===== src/rtl/fm_tx_pkg.sv =====
// Shared types and sizing helpers for the FM transmit core.
package fm_tx_pkg;
  localparam int AUDIO_W = 16;

  typedef enum logic [1:0] {IDLE, PRIME, RUN} state_t;

  // Accumulator must hold audio*M: 16-bit signed sample widened by one bit plus log2(M).
  function automatic int acc_width(input int m);
    return 17 + $clog2(m);
  endfunction
endpackage


===== src/rtl/dds.sv =====
// Plain phase accumulator; phase advances by K every clock, cleared by reset.
module dds #(
  parameter int width_dds = 32
) (
  input  logic                 clk,
  input  logic                 reset,
  input  logic [width_dds-1:0] K,
  output logic [width_dds-1:0] phase
);
  always_ff @(posedge clk) begin
    if (!reset) phase <= '0;
    else        phase <= phase + K;
  end
endmodule


===== src/rtl/fm_modulator.sv =====
// FM transmitter: first-order-hold interpolation of audio by M driving a DDS
// whose frequency word is K plus the scaled interpolated audio.
module fm_modulator
  import fm_tx_pkg::*;
#(
  parameter int width_dds = 32,
  parameter int M         = 7500,
  parameter int dev_shift = 0
) (
  input  logic                       clk,
  input  logic                       reset,
  input  logic                       enable,
  input  logic [width_dds-1:0]       K,
  input  logic signed [AUDIO_W-1:0]  audio,
  input  logic                       audio_valid,
  output logic                       audio_ready,
  output logic                       rf,
  output logic [width_dds-1:0]       phase,
  output logic                       underrun
);
  localparam int ACC_W = acc_width(M);
  localparam int CNT_W = (M > 1) ? $clog2(M) : 1;
  localparam logic [CNT_W-1:0] CNT_LAST = CNT_W'(M - 1);

  state_t                     r_state, w_next;
  logic [CNT_W-1:0]           r_cnt;
  logic signed [AUDIO_W-1:0]  r_cur;
  logic signed [AUDIO_W:0]    r_delta;
  logic signed [ACC_W-1:0]    r_acc;
  logic                       r_underrun, r_rf;

  logic                       w_clr, w_take, w_boundary;
  logic signed [AUDIO_W:0]    w_diff;
  logic signed [width_dds-1:0] w_offset;
  logic [width_dds-1:0]       w_freq, w_phase;

  // IDLE, disable and reset all collapse to the same clear path.
  assign w_clr      = !reset || !enable || (r_state == IDLE);
  assign w_boundary = (r_state == RUN) && (r_cnt == CNT_LAST);
  assign w_take     = enable && audio_valid && audio_ready;
  assign w_diff     = (AUDIO_W+1)'(audio) - (AUDIO_W+1)'(r_cur);

  always_ff @(posedge clk) begin
    if (!reset) r_state <= IDLE;
    else        r_state <= w_next;
  end

  always_comb begin
    w_next = r_state;
    if (!enable) w_next = IDLE;
    else begin
      case (r_state)
        IDLE:    w_next = PRIME;
        PRIME:   if (audio_valid) w_next = RUN;
        RUN:     w_next = RUN;
        default: w_next = IDLE;
      endcase
    end
  end

  always_comb begin
    audio_ready = (r_state == PRIME) || w_boundary;
  end

  always_ff @(posedge clk) begin
    if (w_clr) begin
      r_cnt      <= '0;
      r_cur      <= '0;
      r_delta    <= '0;
      r_acc      <= '0;
      r_underrun <= 1'b0;
    end else begin
      case (r_state)
        PRIME: if (w_take) begin
          r_delta <= w_diff;
          r_cur   <= audio;
          r_cnt   <= '0;
        end
        RUN: begin
          r_acc <= r_acc + ACC_W'(r_delta);
          if (w_boundary) begin
            r_cnt <= '0;
            if (w_take) begin
              r_delta <= w_diff;
              r_cur   <= audio;
            end else begin
              // Missing sample: freeze the slope so acc settles at cur*M.
              r_delta    <= '0;
              r_underrun <= 1'b1;
            end
          end else begin
            r_cnt <= r_cnt + CNT_W'(1);
          end
        end
        default: ;
      endcase
    end
  end

  assign w_offset = (r_state == RUN) ? (width_dds'(r_acc) <<< dev_shift) : '0;
  assign w_freq   = K + w_offset;

  dds #(.width_dds(width_dds)) u_dds (
    .clk   (clk),
    .reset (!w_clr),
    .K     (w_freq),
    .phase (w_phase)
  );

  always_ff @(posedge clk) begin
    if (w_clr) r_rf <= 1'b0;
    else       r_rf <= w_phase[width_dds-1];
  end

  assign phase    = w_phase;
  assign rf       = r_rf;
  assign underrun = r_underrun;
endmodule


===== config.mk =====
export PLATFORM = ihp-sg13g2
export DESIGN_NAME = fm_modulator
export DESIGN_NICKNAME = d
export VERILOG_FILES = /design/src/rtl/fm_tx_pkg.sv /design/src/rtl/dds.sv /design/src/rtl/fm_modulator.sv
export SDC_FILE = /design/constraint.sdc
export NUM_CORES = 1
export LEC_CHECK = 0
export BUFFER_PORTS_ARGS = -buffer_cell sg13g2_buf_4
export CORE_MARGIN = 20
export CORE_UTILIZATION = 51
export CTS_BUF_LIST = sg13g2_buf_4 sg13g2_buf_8 sg13g2_buf_16
export DETAILED_ROUTE_END_ITERATION = 7
export GPL_ROUTABILITY_DRIVEN = 0
export HOLD_SLACK_MARGIN = 0.12
export MAX_ROUTING_LAYER = Metal4
export PLACE_DENSITY = 0.79
export SYNTH_ARGS = -nofsm -noshare
export SYNTH_HDL_FRONTEND = slang
export SYNTH_SLANG_ARGS = --single-unit

===== constraint.sdc =====
create_clock -name clk -period 3.1 [get_ports clk]
set_clock_uncertainty 0.15 [all_clocks]
set_input_delay 0.62 -clock clk [delete_from_list [all_inputs] [get_ports clk]]
set_output_delay 0.62 -clock clk [all_outputs]
set_load 0.01 [all_outputs]

# Yosys cells after proc, flatten, opt, wreduce, memory -nomap -nowiden
# Index checks and enable logic that the tools add are counted.
# totals
out_inout_bits,35
word_cells,48
inputBits,52
ff_bits,112
# op_classes
muxes,13
n_eq_ne,6
add_sub_neg,5
n_bitwise,1
reduce_logical,15
# ops
op,count
$add A32 B32 Y32,2
$mux W17,3
$pmux W17 S2,1
$mux W16,2
$mux W32,1
$pmux W16 S2,1
$add A30 B17 Y30,1
$mux W13,2
$pmux W13 S2,1
$sub A16 B16 Y17,1
$add A13 B1 Y13 const B,1
$eq A13 B13 Y1 const B,1
$ne A2 B2 Y1 const B,3
$pmux W2 S3,1
$reduce_and A2 Y1,3
$reduce_and A3 Y1,2
$logic_and A1 B1 Y1,3
$logic_or A1 B1 Y1,3
$eq A2 B1 Y1 const B,1
$eq A2 B2 Y1 const B,1
$logic_not A1 Y1,2
$logic_not A2 Y1,1
$mux W2,1
$reduce_bool A2 Y1,1
$not A1 Y1,1

# Logic depth before layout (Yosys ltp)
# Gate-level depths: netlist of run 1.
# depth
ltp_word,7
ltp_mapped,22
mapped_depth_nobuf,16

# Modules after synthesis
# From an unflattened synthesis of run 1, not the netlist that was laid out.
# hier_totals
hier_cells,1540
hier_area_um2,19029.0
# modules_own_cells
mod,cells_each,seq_area_each_um2,n_inst,area_per_inst_um2
fm_modulator,1196,3919.1,1,14319.2
dds,344,1567.6,1,4709.9

# Least setup slack after synthesis of run 1
# No wires, ideal clock.
# synth_path
path_type,input-to-reg
from,in K[0]
to,reg u_dds.phase[19]
setup_slack_ps,30
arrival_time_ps,2796
setup_time_ps,125
required_time_ps,2825
stages,17
n_path_buf,1
path_cell_list,buf_1 > nor2_1 > a221oi_1 > o21ai_1 > nand4_1 > nand3_1 > nand4_1 > a21oi_2 > o21ai_1 > a221oi_1 > a21o_2 > nand3_1 > a221oi_1 > mux2_1 > nand2_2 > or3_1 > a21oi_2
# synth_via
elab_chain_cells,2
# synth_lines
element,line_no,rtl
start: declaration,fm_modulator.sv:13,"input logic [width_dds-1:0] K,"
$add A32 B32 Y32,fm_modulator.sv:101,assign w_freq = K + w_offset;
$add A32 B32 Y32,dds.sv:12,else phase <= phase + K;
end signal: assignment,dds.sv:12,
end: declaration,dds.sv:8,output logic [width_dds-1:0] phase
# No other way between the ends.
# A chain may end at the register's enable or synchronous reset.

# Worst setup path after layout of run 1
# layout_path
from,reg r_state[1]
to,reg u_dds.phase[19]
# layout_via
elab_chain_cells,4
elab_cells_between_ends,6
classes_between,2 x add/sub; 1 x eq/ne; 1 x mux; 2 x reduce/logical
# layout_lines
element,line_no,rtl
start: declaration,fm_modulator.sv:25,"state_t r_state, w_next;"
start signal: assignment,fm_modulator.sv:45,else r_state <= w_next;
$eq A2 B2 Y1,fm_modulator.sv:100,assign w_offset = (r_state == RUN) ? (width_dds'(r_acc) <<< dev_shift) : '0;
$mux W32,fm_modulator.sv:100,
$add A32 B32 Y32,fm_modulator.sv:101,
$add A32 B32 Y32,dds.sv:12,
# Several ways; a longest one is shown, not always the timed one.

==> flow_summary.yaml, run 1 <==
cells_and_area:
  finalNonFillerCells: 1596
  sequential_cell_area_um2: 5490
  final_cell_mix: "nor2_1, nand2_1, buf_1"
  fill_cells: 1792
  nets: 1650
  mostFrequentLayoutCell: "nor2_1"
  drive_gt1_share_pct: 8.21
  final_cell_area_um2: 20400
  multi_input_area_um2: 10600
  areaGrowthSynthToFinish_pct: 19.0
  diodes: 0
floorplan:
  io_pins: 87
  tap_cells: 0
  start_util_pct: 52.8
  fp.dieH_um: 223
  die_w_um: 223
  dieArea_um2: 49900
  fp-row-count: 47
  core_area_um2: 32500
critical_path:
  r2r_end: "u_dds.phase[19]"
  cp_data_required_time_ns: 3.14
  crit_start: "r_state[1]"
  crit_type: "flop to flop"
  reg2reg_depth: 21
  worstPathMaxFanout: 7
  r2r_start: "r_state[1]"
  worstSetupStartpointType: "flop"
  arrival_ns: 2.95
  endpoint_kind: "flop"
  endpoint: "u_dds.phase[19]"
  r2r_setup_slack_ns: 0.18
timing:
  worst_pin_slew_ns: 0.439
  post-route-min-period_ns: 2.92
  setup_slack_ns: 0.184
  drv_fanout: 1
  maxSlewHeadroom_pct: 82.5
  rsz0062_at_grt: "yes"
  finalHoldViolations: 0
  period_share_pct: 94.1
  setup_viol: 0
  timing.fmax_mhz: 343
  drv_slew: 0
placed_design:
  place_inst: 1559
  hpwl_um: 26100
  numPortBuffers: 86
  placed_area_um2: 19400
  post-place-ws_ns: -0.173
logic_synthesis:
  synth_seq_cells: 112
  synth_cells: 1338
  avgSynthCellArea_um2: 12.8
  synth_area_um2: 17200
  ys_warn_count: 1
  synth.distinct_cells: 34
  seq_area_frac_synth_pct: 32.0
cts:
  cts_tree: "done"
  clkLatencyLatePin_ns: 0.31
  cts.reportedPaths.clkPinSlew_ns: 0.03
  cts_max_level: 4
  cts_sinks: 112
  cts_buffer_depth: 2
  cts_buffers: 17
  cts.hold.buffers_added: 0
  cts_root_buf: "buf_8"
status:
  status: "finished, violations left"
  violations: "max-fanout violations"
power:
  peakVddDrop_mv: 6.27
  leakage_nw: 847
  power_density_nw_per_um2: 172
  total_power_mw: 3.51
global_routing:
  grt_overflow: 0
  antenna_found_initial: 0
  grtUsageTotal_pct: 11.9
  grt_max_degree: 17
  grt_pass1_wl_um: 53400
  grt_pass1_vias: 9199
run:
  max-cap-violations: 0
detailed_routing:
  vias: 9291
  wl_um: 32600
  firstDrtPassIters: 5
  avgRoutedWirePerCell_um: 20.5
  drcViolationCount: 0
  drtAntennaViolNets: 0
  drt_iter0_drc: 480
  vias_per_cell: 5.82
worst_hold_path:
  min_path_type: "flop to flop"
  hold_start: "underrun"
## critical path: stages, from the launching register on
cell and delay, ns:
dfrbpq_2 0.21, buf_8 0.10, buf_16 0.07, buf_1 0.13, nand3b_1 0.12, buf_4 0.11, xnor2_1 0.14, o21ai_1 0.08
o21ai_1 0.05, inv_1 0.07, nor4_1 0.25, a21oi_2 0.13, buf_1 0.10, nor3_1 0.09, a221oi_1 0.09, a21o_2 0.17
a21oi_1 0.13, a22oi_1 0.13, mux2_1 0.15, or2_1 0.12, or3_1 0.16, a21oi_2 0.06
## cells in the mapped netlist, drive strengths merged
| cell | number | share of area (%) |
|---|---|---|
| nor2 | 194 | 8.2 |
| nand2 | 138 | 5.9 |
| o21ai | 126 | 6.7 |
| dfrbpq | 112 | 32 |
| a21oi | 111 | 6.0 |
| buf | 103 | 4.8 |
| xnor2 | 102 | 8.6 |
| inv | 58 | 1.8 |
| xor2 | 52 | 4.4 |
| a22oi | 41 | 2.6 |
| nand3 | 37 | 2.0 |
| nor3 | 37 | 2.0 |
| and2 | 34 | 1.8 |
| a221oi | 27 | 2.3 |
| a21o | 23 | 1.7 |
| nor2b | 23 | 1.2 |
| nand2b | 22 | 1.2 |
| nand3b | 20 | 1.5 |
| or2 | 20 | 1.1 |
| nand4 | 17 | 1.1 |
| mux2 | 12 | 1.3 |
| and3 | 8 | 0.59 |
| nor4 | 8 | 0.51 |
| or3 | 7 | 0.52 |
| or4 | 3 | 0.25 |
| and4 | 2 | 0.17 |
| tiehi | 1 | 0.042 |
## timing repair
action,in CTS,in global routing
cloned,0,0
setup buffers,0,20
endpoints found under the hold margin,0,0
endpoints found under the setup margin,2,8
pin swaps,0,30
resized for setup,1,19
## layout make-up
class | count | area share (%)
multi-input cells | 1064 | 51.7
clock buffers | 17 | 3.67
tie cells | 112 | 3.98
inverters | 58 | 1.55
repair buffers | 233 | 12.2
flip-flops and latches | 112 | 26.9
## kinds of logic (layout without fill, tap and decap cells)
family          count (synthesis)  in the layout  synth area share (%)
buf+inv                       161            308                  6.62
other cells                     1            112                0.0423
mux                            12             12                  1.27
compound gates                328            328                  19.2
xor+xnor                      154            154                  13.0
simple gates                  570            570                  27.8
flops                         112            112                  32.0
## layer usage
layer	vias up	routed length, um	GRT usage [%]
Metal1	5008	-	-
Metal2	4064	17200	21.0
Metal3	219	14500	14.0
Metal4	0	1010	0.0435
Metal5	-	0	-
## stage by stage
stage,setup TNS [ns],utilization (%),hold slack (ns)
final,0,62.8,0.141
after global routing,-0.137,62.8,0.159
after CTS,0,61.9,0.144
after detailed placement,-0.608,59.6,0.136
after global placement,-0.187,59.6,0.125
after floorplan,0,-,0.128
## sequential cells by signal (all words and copies together) (netlist names)
signal and cells:
underrun 1, r_acc 30, r_delta 17, r_state 2, rf 1, u_dds.phase 32
r_cur 16, r_cnt 13
## power by group
group	switching, mW	internal, mW
clock	0.423	0.774
combinational	0.171	0.149
sequential	0.0140	1.98
## worst min-delay path by stage
stage / end / slack, ns / cells past startpoint
after floorplan: r_delta[15] / 0.13 / 2
after global placement: underrun / 0.13 / 2
after detailed placement: rf / 0.14 / 1
after CTS: underrun / 0.14 / 2
after global routing: rf / 0.16 / 1
final: underrun / 0.14 / 2
Power figures use the tool's default switching activity.
==> inputs of run 2 (changes only) <==
--- a/config.mk
+++ b/config.mk
@@ -11,9 +11,10 @@
 export CTS_BUF_LIST = sg13g2_buf_4 sg13g2_buf_8 sg13g2_buf_16
 export DETAILED_ROUTE_END_ITERATION = 7
 export GPL_ROUTABILITY_DRIVEN = 0
-export HOLD_SLACK_MARGIN = 0.12
+export HOLD_SLACK_MARGIN = 0.02
 export MAX_ROUTING_LAYER = Metal4
 export PLACE_DENSITY = 0.79
+export REMOVE_ABC_BUFFERS = 1
 export SYNTH_ARGS = -nofsm -noshare
 export SYNTH_HDL_FRONTEND = slang
 export SYNTH_SLANG_ARGS = --single-unit
==> run 2 against run 1 <==
  * The run still ends with max-fanout violations unresolved
  * Power hardly changed
  * Register-to-register slack got worse by 0.10 ns
  * Via count grew 2.2%
  * Die area unchanged
  * Design area increased by 1.4%
  * Global-route usage increased by 0.28 points
  * Combinational power about the same
  * Flip-flop and latch count did not move
  * Sequential power is essentially flat
  * Worst setup slack worse by 0.10 ns
==> flow_summary.yaml, run 2 (same netlist as run 1, synthesis figures left out) <==
floorplan:
  fp.dieH_um: 223
  start_util_pct: 52.8
  fp-row-count: 47
  dieArea_um2: 49900
  tap_cells: 0
  core_area_um2: 32500
  io_pins: 87
  die_w_um: 223
critical_path:
  critPathMaxStageDelay_ns: 0.26
  r2r_start: "r_state[0]"
  crit_family: "simple AND/OR/NAND/NOR gates"
  r2r_setup_slack_ns: 0.08
  reg2reg_depth: 19
  cp_slowest_cell: "and4_2"
  endpoint_kind: "flop"
  cp_num_cells: 19
  worstSetupStartpointType: "flop"
  crit_start: "r_state[0]"
  crit_top_cell: "a221oi_1"
  worstPathMaxFanout: 8
  cp_data_required_time_ns: 3.13
  crit_buf_inv: 4
  r2r_end: "u_dds.phase[30]"
  cp_cell_sequence: "buf_1 > nand3b_1 > xnor2_1 > buf_2 > buf_1 > nor4_1 > a221oi_1 > nor4_2 > a21o_1 > a221oi_1 > a21oi_1 > a221oi_1 > o21ai_1 > and4_2 > buf_8 > a221oi_1 > nor4_2 > xor2_1 > nor2_1"
  crit_type: "flop to flop"
  arrival_ns: 3.05
placed_design:
  hpwl_um: 26400
  numPortBuffers: 86
  place_inst: 1589
  post-place-ws_ns: -0.178
cts:
  cts_tree: "done"
  cts_sinks: 112
  cts.hold.buffers_added: 0
  clkLatencyLatePin_ns: 0.30
  cts_buffers: 17
  cts_root_buf: "buf_8"
  cts.reportedPaths.clkPinSlew_ns: 0.03
  cts_max_level: 4
  cts_buffer_depth: 2
cells_and_area:
  nets: 1684
  areaGrowthSynthToFinish_pct: 20.6
  final_cell_mix: "nor2_1, buf_1, nand2_1"
  sequential_cell_area_um2: 5490
  finalNonFillerCells: 1630
  biggestRegsByFlops: "u_dds.phase: 32 flops, r_acc: 30 flops, r_delta: 17 flops"
  largest_register: "u_dds.phase"
  largest_reg_flops: 32
  drive_gt1_share_pct: 8.83
  mostFrequentLayoutCell: "nor2_1"
  diodes: 0
  multi_input_area_um2: 10600
  fill_cells: 1784
global_routing:
  grt_pass1_wl_um: 54000
  grtUsageTotal_pct: 12.2
  antenna_found_initial: 0
  grt_pass1_vias: 9086
  grt_overflow: 0
  grt_max_degree: 17
timing:
  drv_fanout: 1
  setup_viol: 0
  finalHoldViolations: 0
  period_share_pct: 97.4
  setup_slack_ns: 0.0811
  maxSlewHeadroom_pct: 84.9
  drv_slew: 0
  tns_ns: 0
  rsz0062_at_grt: "yes"
  worst_pin_slew_ns: 0.380
  timing.fmax_mhz: 331
  post-route-min-period_ns: 3.02
power:
  total_power_mw: 3.51
  combPwrFrac_pct: 9.2
  clkPwrFrac_pct: 34.1
  power_density_nw_per_um2: 170
  peakVddDrop_mv: 5.49
  swShare_pct: 17.4
  leakage_nw: 835
  p_int_mw: 2.90
  switchingPower_mw: 0.610
  seqPwrFrac_pct: 56.7
detailed_routing:
  vias_per_cell: 5.83
  avgRoutedWirePerCell_um: 20.8
  drt_iter0_drc: 581
  vias: 9498
  wl_um: 33900
  drtAntennaViolNets: 0
  drcViolationCount: 0
  firstDrtPassIters: 5
worst_hold_path:
  min_path_cells: 2
  hold_path_end: "underrun"
  min_path_type: "flop to flop"
  hold_start: "underrun"
run:
  max-cap-violations: 0
status:
  status: "finished, violations left"
  violations: "max-fanout violations"
==> run 2: power by group through the flow <==
stage | logic (mW) | registers, mW | clock network, mW
4_1_cts | 0.312 | 1.99 | 1.22
3_3_place_gp | 0.301 | 2.01 | 0
3_5_place_dp | 0.309 | 2.01 | 0
2_1_floorplan | 0.183 | 2.01 | 0
5_1_grt | 0.357 | 1.99 | 1.26
6_report | 0.322 | 1.99 | 1.20
==> run 2: area by class of cell <==
cell class / instances / area share (%)
multi-input cells: 1064 / 51.1
clock buffers: 17 / 3.62
tie cells: 112 / 3.93
flip-flops and latches: 112 / 26.5
inverters: 58 / 1.53
repair buffers: 267 / 13.3
==> run 2: worst max-delay path by stage <==
stage	end	slack, ns
final	u_dds.phase[30]	0.08
after global routing	u_dds.phase[30]	-0.11
after CTS	u_dds.phase[30]	0.02
after detailed placement	u_dds.phase[30]	-0.18
after global placement	u_dds.phase[30]	-0.13
after floorplan	u_dds.phase[30]	-0.43
==> run 2: through the flow <==
stage	hold slack [ns]	cell area, um^2	util (%)
final	0.141	20700	63.7
after global routing	0.176	20700	63.7
after CTS	0.147	20400	62.8
after detailed placement	0.139	19600	60.4
after global placement	0.130	19600	60.4
after floorplan	0.128	17100	-
==> run 2: what timing repair did <==
| item | in CTS | in global routing |
|---|---|---|
| resized for setup | 1 | 20 |
| endpoints found under the hold margin | 0 | 0 |
| pin swaps | 0 | 33 |
| setup buffers | 0 | 26 |
| setup endpoints to repair | 1 | 21 |
==> run 2: metal layers <==
layer,vias to the layer above,GRT usage (%),wire (um)
Metal2,4147,22.7,18400
Metal3,266,13.4,14200
Metal5,-,-,0
Metal1,5085,-,-
Metal4,0,0.0610,1290
==> run 2: worst register-to-register path: cells and delay by family (launching register included) <==
family / cells / stage delay (ns)
xor gates and xnor gates: 2 / 0.26
buffers and inverters: 4 / 0.46
DFF: 1 / 0.21
and+or+nand+nor: 6 / 1.04
AOI/OAI and AO/OA: 7 / 0.77
==> inputs of run 3 (changes only) <==
--- a/config.mk
+++ b/config.mk
@@ -6,14 +6,16 @@
 export NUM_CORES = 1
 export LEC_CHECK = 0
 export BUFFER_PORTS_ARGS = -buffer_cell sg13g2_buf_4
+export CELL_PAD_IN_SITES_DETAIL_PLACEMENT = 0
+export CELL_PAD_IN_SITES_GLOBAL_PLACEMENT = 1
 export CORE_MARGIN = 20
-export CORE_UTILIZATION = 51
+export CORE_UTILIZATION = 43
 export CTS_BUF_LIST = sg13g2_buf_4 sg13g2_buf_8 sg13g2_buf_16
 export DETAILED_ROUTE_END_ITERATION = 7
 export GPL_ROUTABILITY_DRIVEN = 0
 export HOLD_SLACK_MARGIN = 0.02
 export MAX_ROUTING_LAYER = Metal4
-export PLACE_DENSITY = 0.79
+export PLACE_DENSITY = 0.85
 export REMOVE_ABC_BUFFERS = 1
 export SYNTH_ARGS = -nofsm -noshare
 export SYNTH_HDL_FRONTEND = slang
==> run 3 against run 2 <==
  * The flow still finishes with violations (max-fanout violations)
  * Flip-flop and latch count unchanged
  * Final cell count about the same
  * Maximum frequency is 0.91% higher
  * Via count is 4.4% lower
  * Non-clock buffer count up 1
  * Critical endpoint is now u_dds.phase[19]
==> flow_summary.yaml, run 3 (same netlist as run 1, synthesis figures left out) <==
placed_design:
  hpwl_um: 26300
  placed_area_um2: 19600
  numPortBuffers: 86
global_routing:
  grt_overflow: 0
  antenna_found_initial: 0
  grtUsageTotal_pct: 10.4
  grt.metal3_usage_pct: 12.5
  use_metal2_pct: 18.0
  grt_max_degree: 17
  grt_pass1_vias: 9205
  top_usage_layer: "Metal2"
  grt_pass1_wl_um: 53400
  metal4_usage_pct: 0
cts:
  cts.hold.buffers_added: 0
  cts.reportedPaths.clkPinSlew_ns: 0.03
  cts_max_level: 4
  cts_buffer_depth: 2
  cts_buffers: 17
  cts_root_buf: "buf_8"
  cts_sinks: 112
  cts_tree: "done"
  clkLatencyLatePin_ns: 0.30
critical_path:
  cp_data_required_time_ns: 3.13
  r2r_start: "r_state[0]"
  endpoint_kind: "flop"
  arrival_ns: 3.02
  crit_start: "r_state[0]"
  r2r_setup_slack_ns: 0.11
  worstPathMaxFanout: 8
  cp_slowest_cell: "dfrbpq_2"
  r2r_end: "u_dds.phase[19]"
  critPathMaxStageDelay_ns: 0.20
  cp_num_cells: 22
  crit_family: "compound AO/OA/AOI/OAI gates"
  crit_type: "flop to flop"
  cp_cell_sequence: "buf_8 > buf_8 > nand3b_1 > buf_4 > xnor2_1 > buf_1 > o21ai_1 > a22oi_1 > o21ai_1 > nand3_1 > buf_1 > a21oi_2 > o21ai_1 > a221oi_1 > buf_2 > a21o_2 > nand3_1 > a22oi_1 > mux2_1 > or2_1 > or3_1 > a21oi_2"
  crit_buf_inv: 6
  worstSetupStartpointType: "flop"
  reg2reg_depth: 22
  crit_top_cell: "o21ai_1"
floorplan:
  io_pins: 87
  start_util_pct: 43.8
  dieArea_um2: 57500
  core_area_um2: 39200
  tap_cells: 0
  die_w_um: 240
  fp-row-count: 52
  fp.dieH_um: 240
power:
  total_power_mw: 3.51
  peakVddDrop_mv: 2.60
  switchingPower_mw: 0.611
  seqPwrFrac_pct: 56.7
  leakage_nw: 1250
  swShare_pct: 17.4
  p_int_mw: 2.90
  combPwrFrac_pct: 9.1
  clkPwrFrac_pct: 34.2
  power_density_nw_per_um2: 170
worst_hold_path:
  hold_start: "underrun"
  min_path_type: "flop to flop"
  hold_path_end: "underrun"
  min_path_cells: 2
timing:
  drv_fanout: 1
  post-route-min-period_ns: 2.99
  period_share_pct: 96.5
  finalHoldViolations: 0
  rsz0062_at_grt: "yes"
  drv_slew: 0
  timing.fmax_mhz: 334
  setup_viol: 0
  worst_pin_slew_ns: 0.384
  maxSlewHeadroom_pct: 84.7
detailed_routing:
  vias: 9082
  drcViolationCount: 0
  wl_um: 32500
  vias_per_cell: 5.57
  route.metal4.wl_um: 616
  avgRoutedWirePerCell_um: 19.9
  drtAntennaViolNets: 0
  firstDrtPassIters: 5
  drt_iter0_drc: 396
  drt-metal2-wl_um: 17300
  metal3_length_um: 14600
cells_and_area:
  largest_register: "u_dds.phase"
  diodes: 0
  areaGrowthSynthToFinish_pct: 20.5
  final_cell_mix: "nor2_1, buf_1, nand2_1"
  drive_gt1_share_pct: 8.77
  nets: 1685
  final_cell_area_um2: 20700
  fill_cells: 2342
  mostFrequentLayoutCell: "nor2_1"
  final_util_pct: 52.8
  largest_reg_flops: 32
  biggestRegsByFlops: "u_dds.phase: 32 flops, r_acc: 30 flops, r_delta: 17 flops"
status:
  violations: "max-fanout violations"
  status: "finished, violations left"
run:
  max-cap-violations: 0
==> run 3: changes by cell type in the layout (fill, tap and decap cells not counted), sizes merged <==
cell  previous run  this run
buf            284       285
==> run 3: cell type report <==
class,count,area (um^2),area share (%)
repair buffers,268,2750,13.3
multi-input cells,1064,10600,51.1
tie cells,112,813,3.93
clock buffers,17,749,3.62
inverters,58,316,1.53
flip-flops and latches,112,5490,26.6
==> run 3: timing repair <==
item | 4_1_cts | 5_1_grt
pin swaps | 5 | 21
resized for setup | 0 | 10
setup endpoints to repair | 4 | 13
setup buffers | 11 | 15
endpoints found under the hold margin | 0 | 0
==> run 3: layer usage <==
metal / up-vias / part of all wire, %
Metal1: 5076 / -
Metal2: 3873 / 53
Metal3: 133 / 45
Metal4: 0 / 1.9
Metal5: - / 0
==> run 3: stage by stage <==
step	setup TNS, ns	hold slack [ns]	setup slack (ns)	std cells
CTS	0	0.142	0.00505	1616
floorplan	-1.84	0.128	-0.428	1346
finish	0	0.141	0.108	1631
detailed placement	-1.28	0.128	-0.308	1588
global route	-0.512	0.176	-0.155	1631
global placement	-1.00	0.126	-0.253	1588
==> run 3: worst max-delay path by stage <==
stage / end / slack, ns
floorplan: u_dds.phase[30] / -0.43
global placement: u_dds.phase[30] / -0.25
detailed placement: u_dds.phase[30] / -0.31
CTS: u_dds.phase[30] / 0.005
global route: u_dds.phase[19] / -0.15
finish: u_dds.phase[19] / 0.11
==> run 3: worst reg2reg max path, stage delays in order, from the launching register on <==
cell and delay, ns:
dfrbpq_2 0.20, buf_8 0.09, buf_8 0.08, nand3b_1 0.10
buf_4 0.10, xnor2_1 0.14, buf_1 0.10, o21ai_1 0.13
a22oi_1 0.11, o21ai_1 0.11, nand3_1 0.12, buf_1 0.09
a21oi_2 0.09, o21ai_1 0.07, a221oi_1 0.16, buf_2 0.12
a21o_2 0.11, nand3_1 0.13, a22oi_1 0.14, mux2_1 0.18
or2_1 0.12, or3_1 0.16, a21oi_2 0.06
==> run 3: power groups by stage <==
| stage | Sequential (mW) | Clock [mW] | Combinational [mW] |
|---|---|---|---|
| after global placement | 2.01 | 0 | 0.308 |
| after detailed placement | 2.01 | 0 | 0.312 |
| after CTS | 1.99 | 1.23 | 0.315 |
| after global routing | 1.99 | 1.29 | 0.357 |
| final | 1.99 | 1.20 | 0.319 |
| after floorplan | 2.01 | 0 | 0.183 |
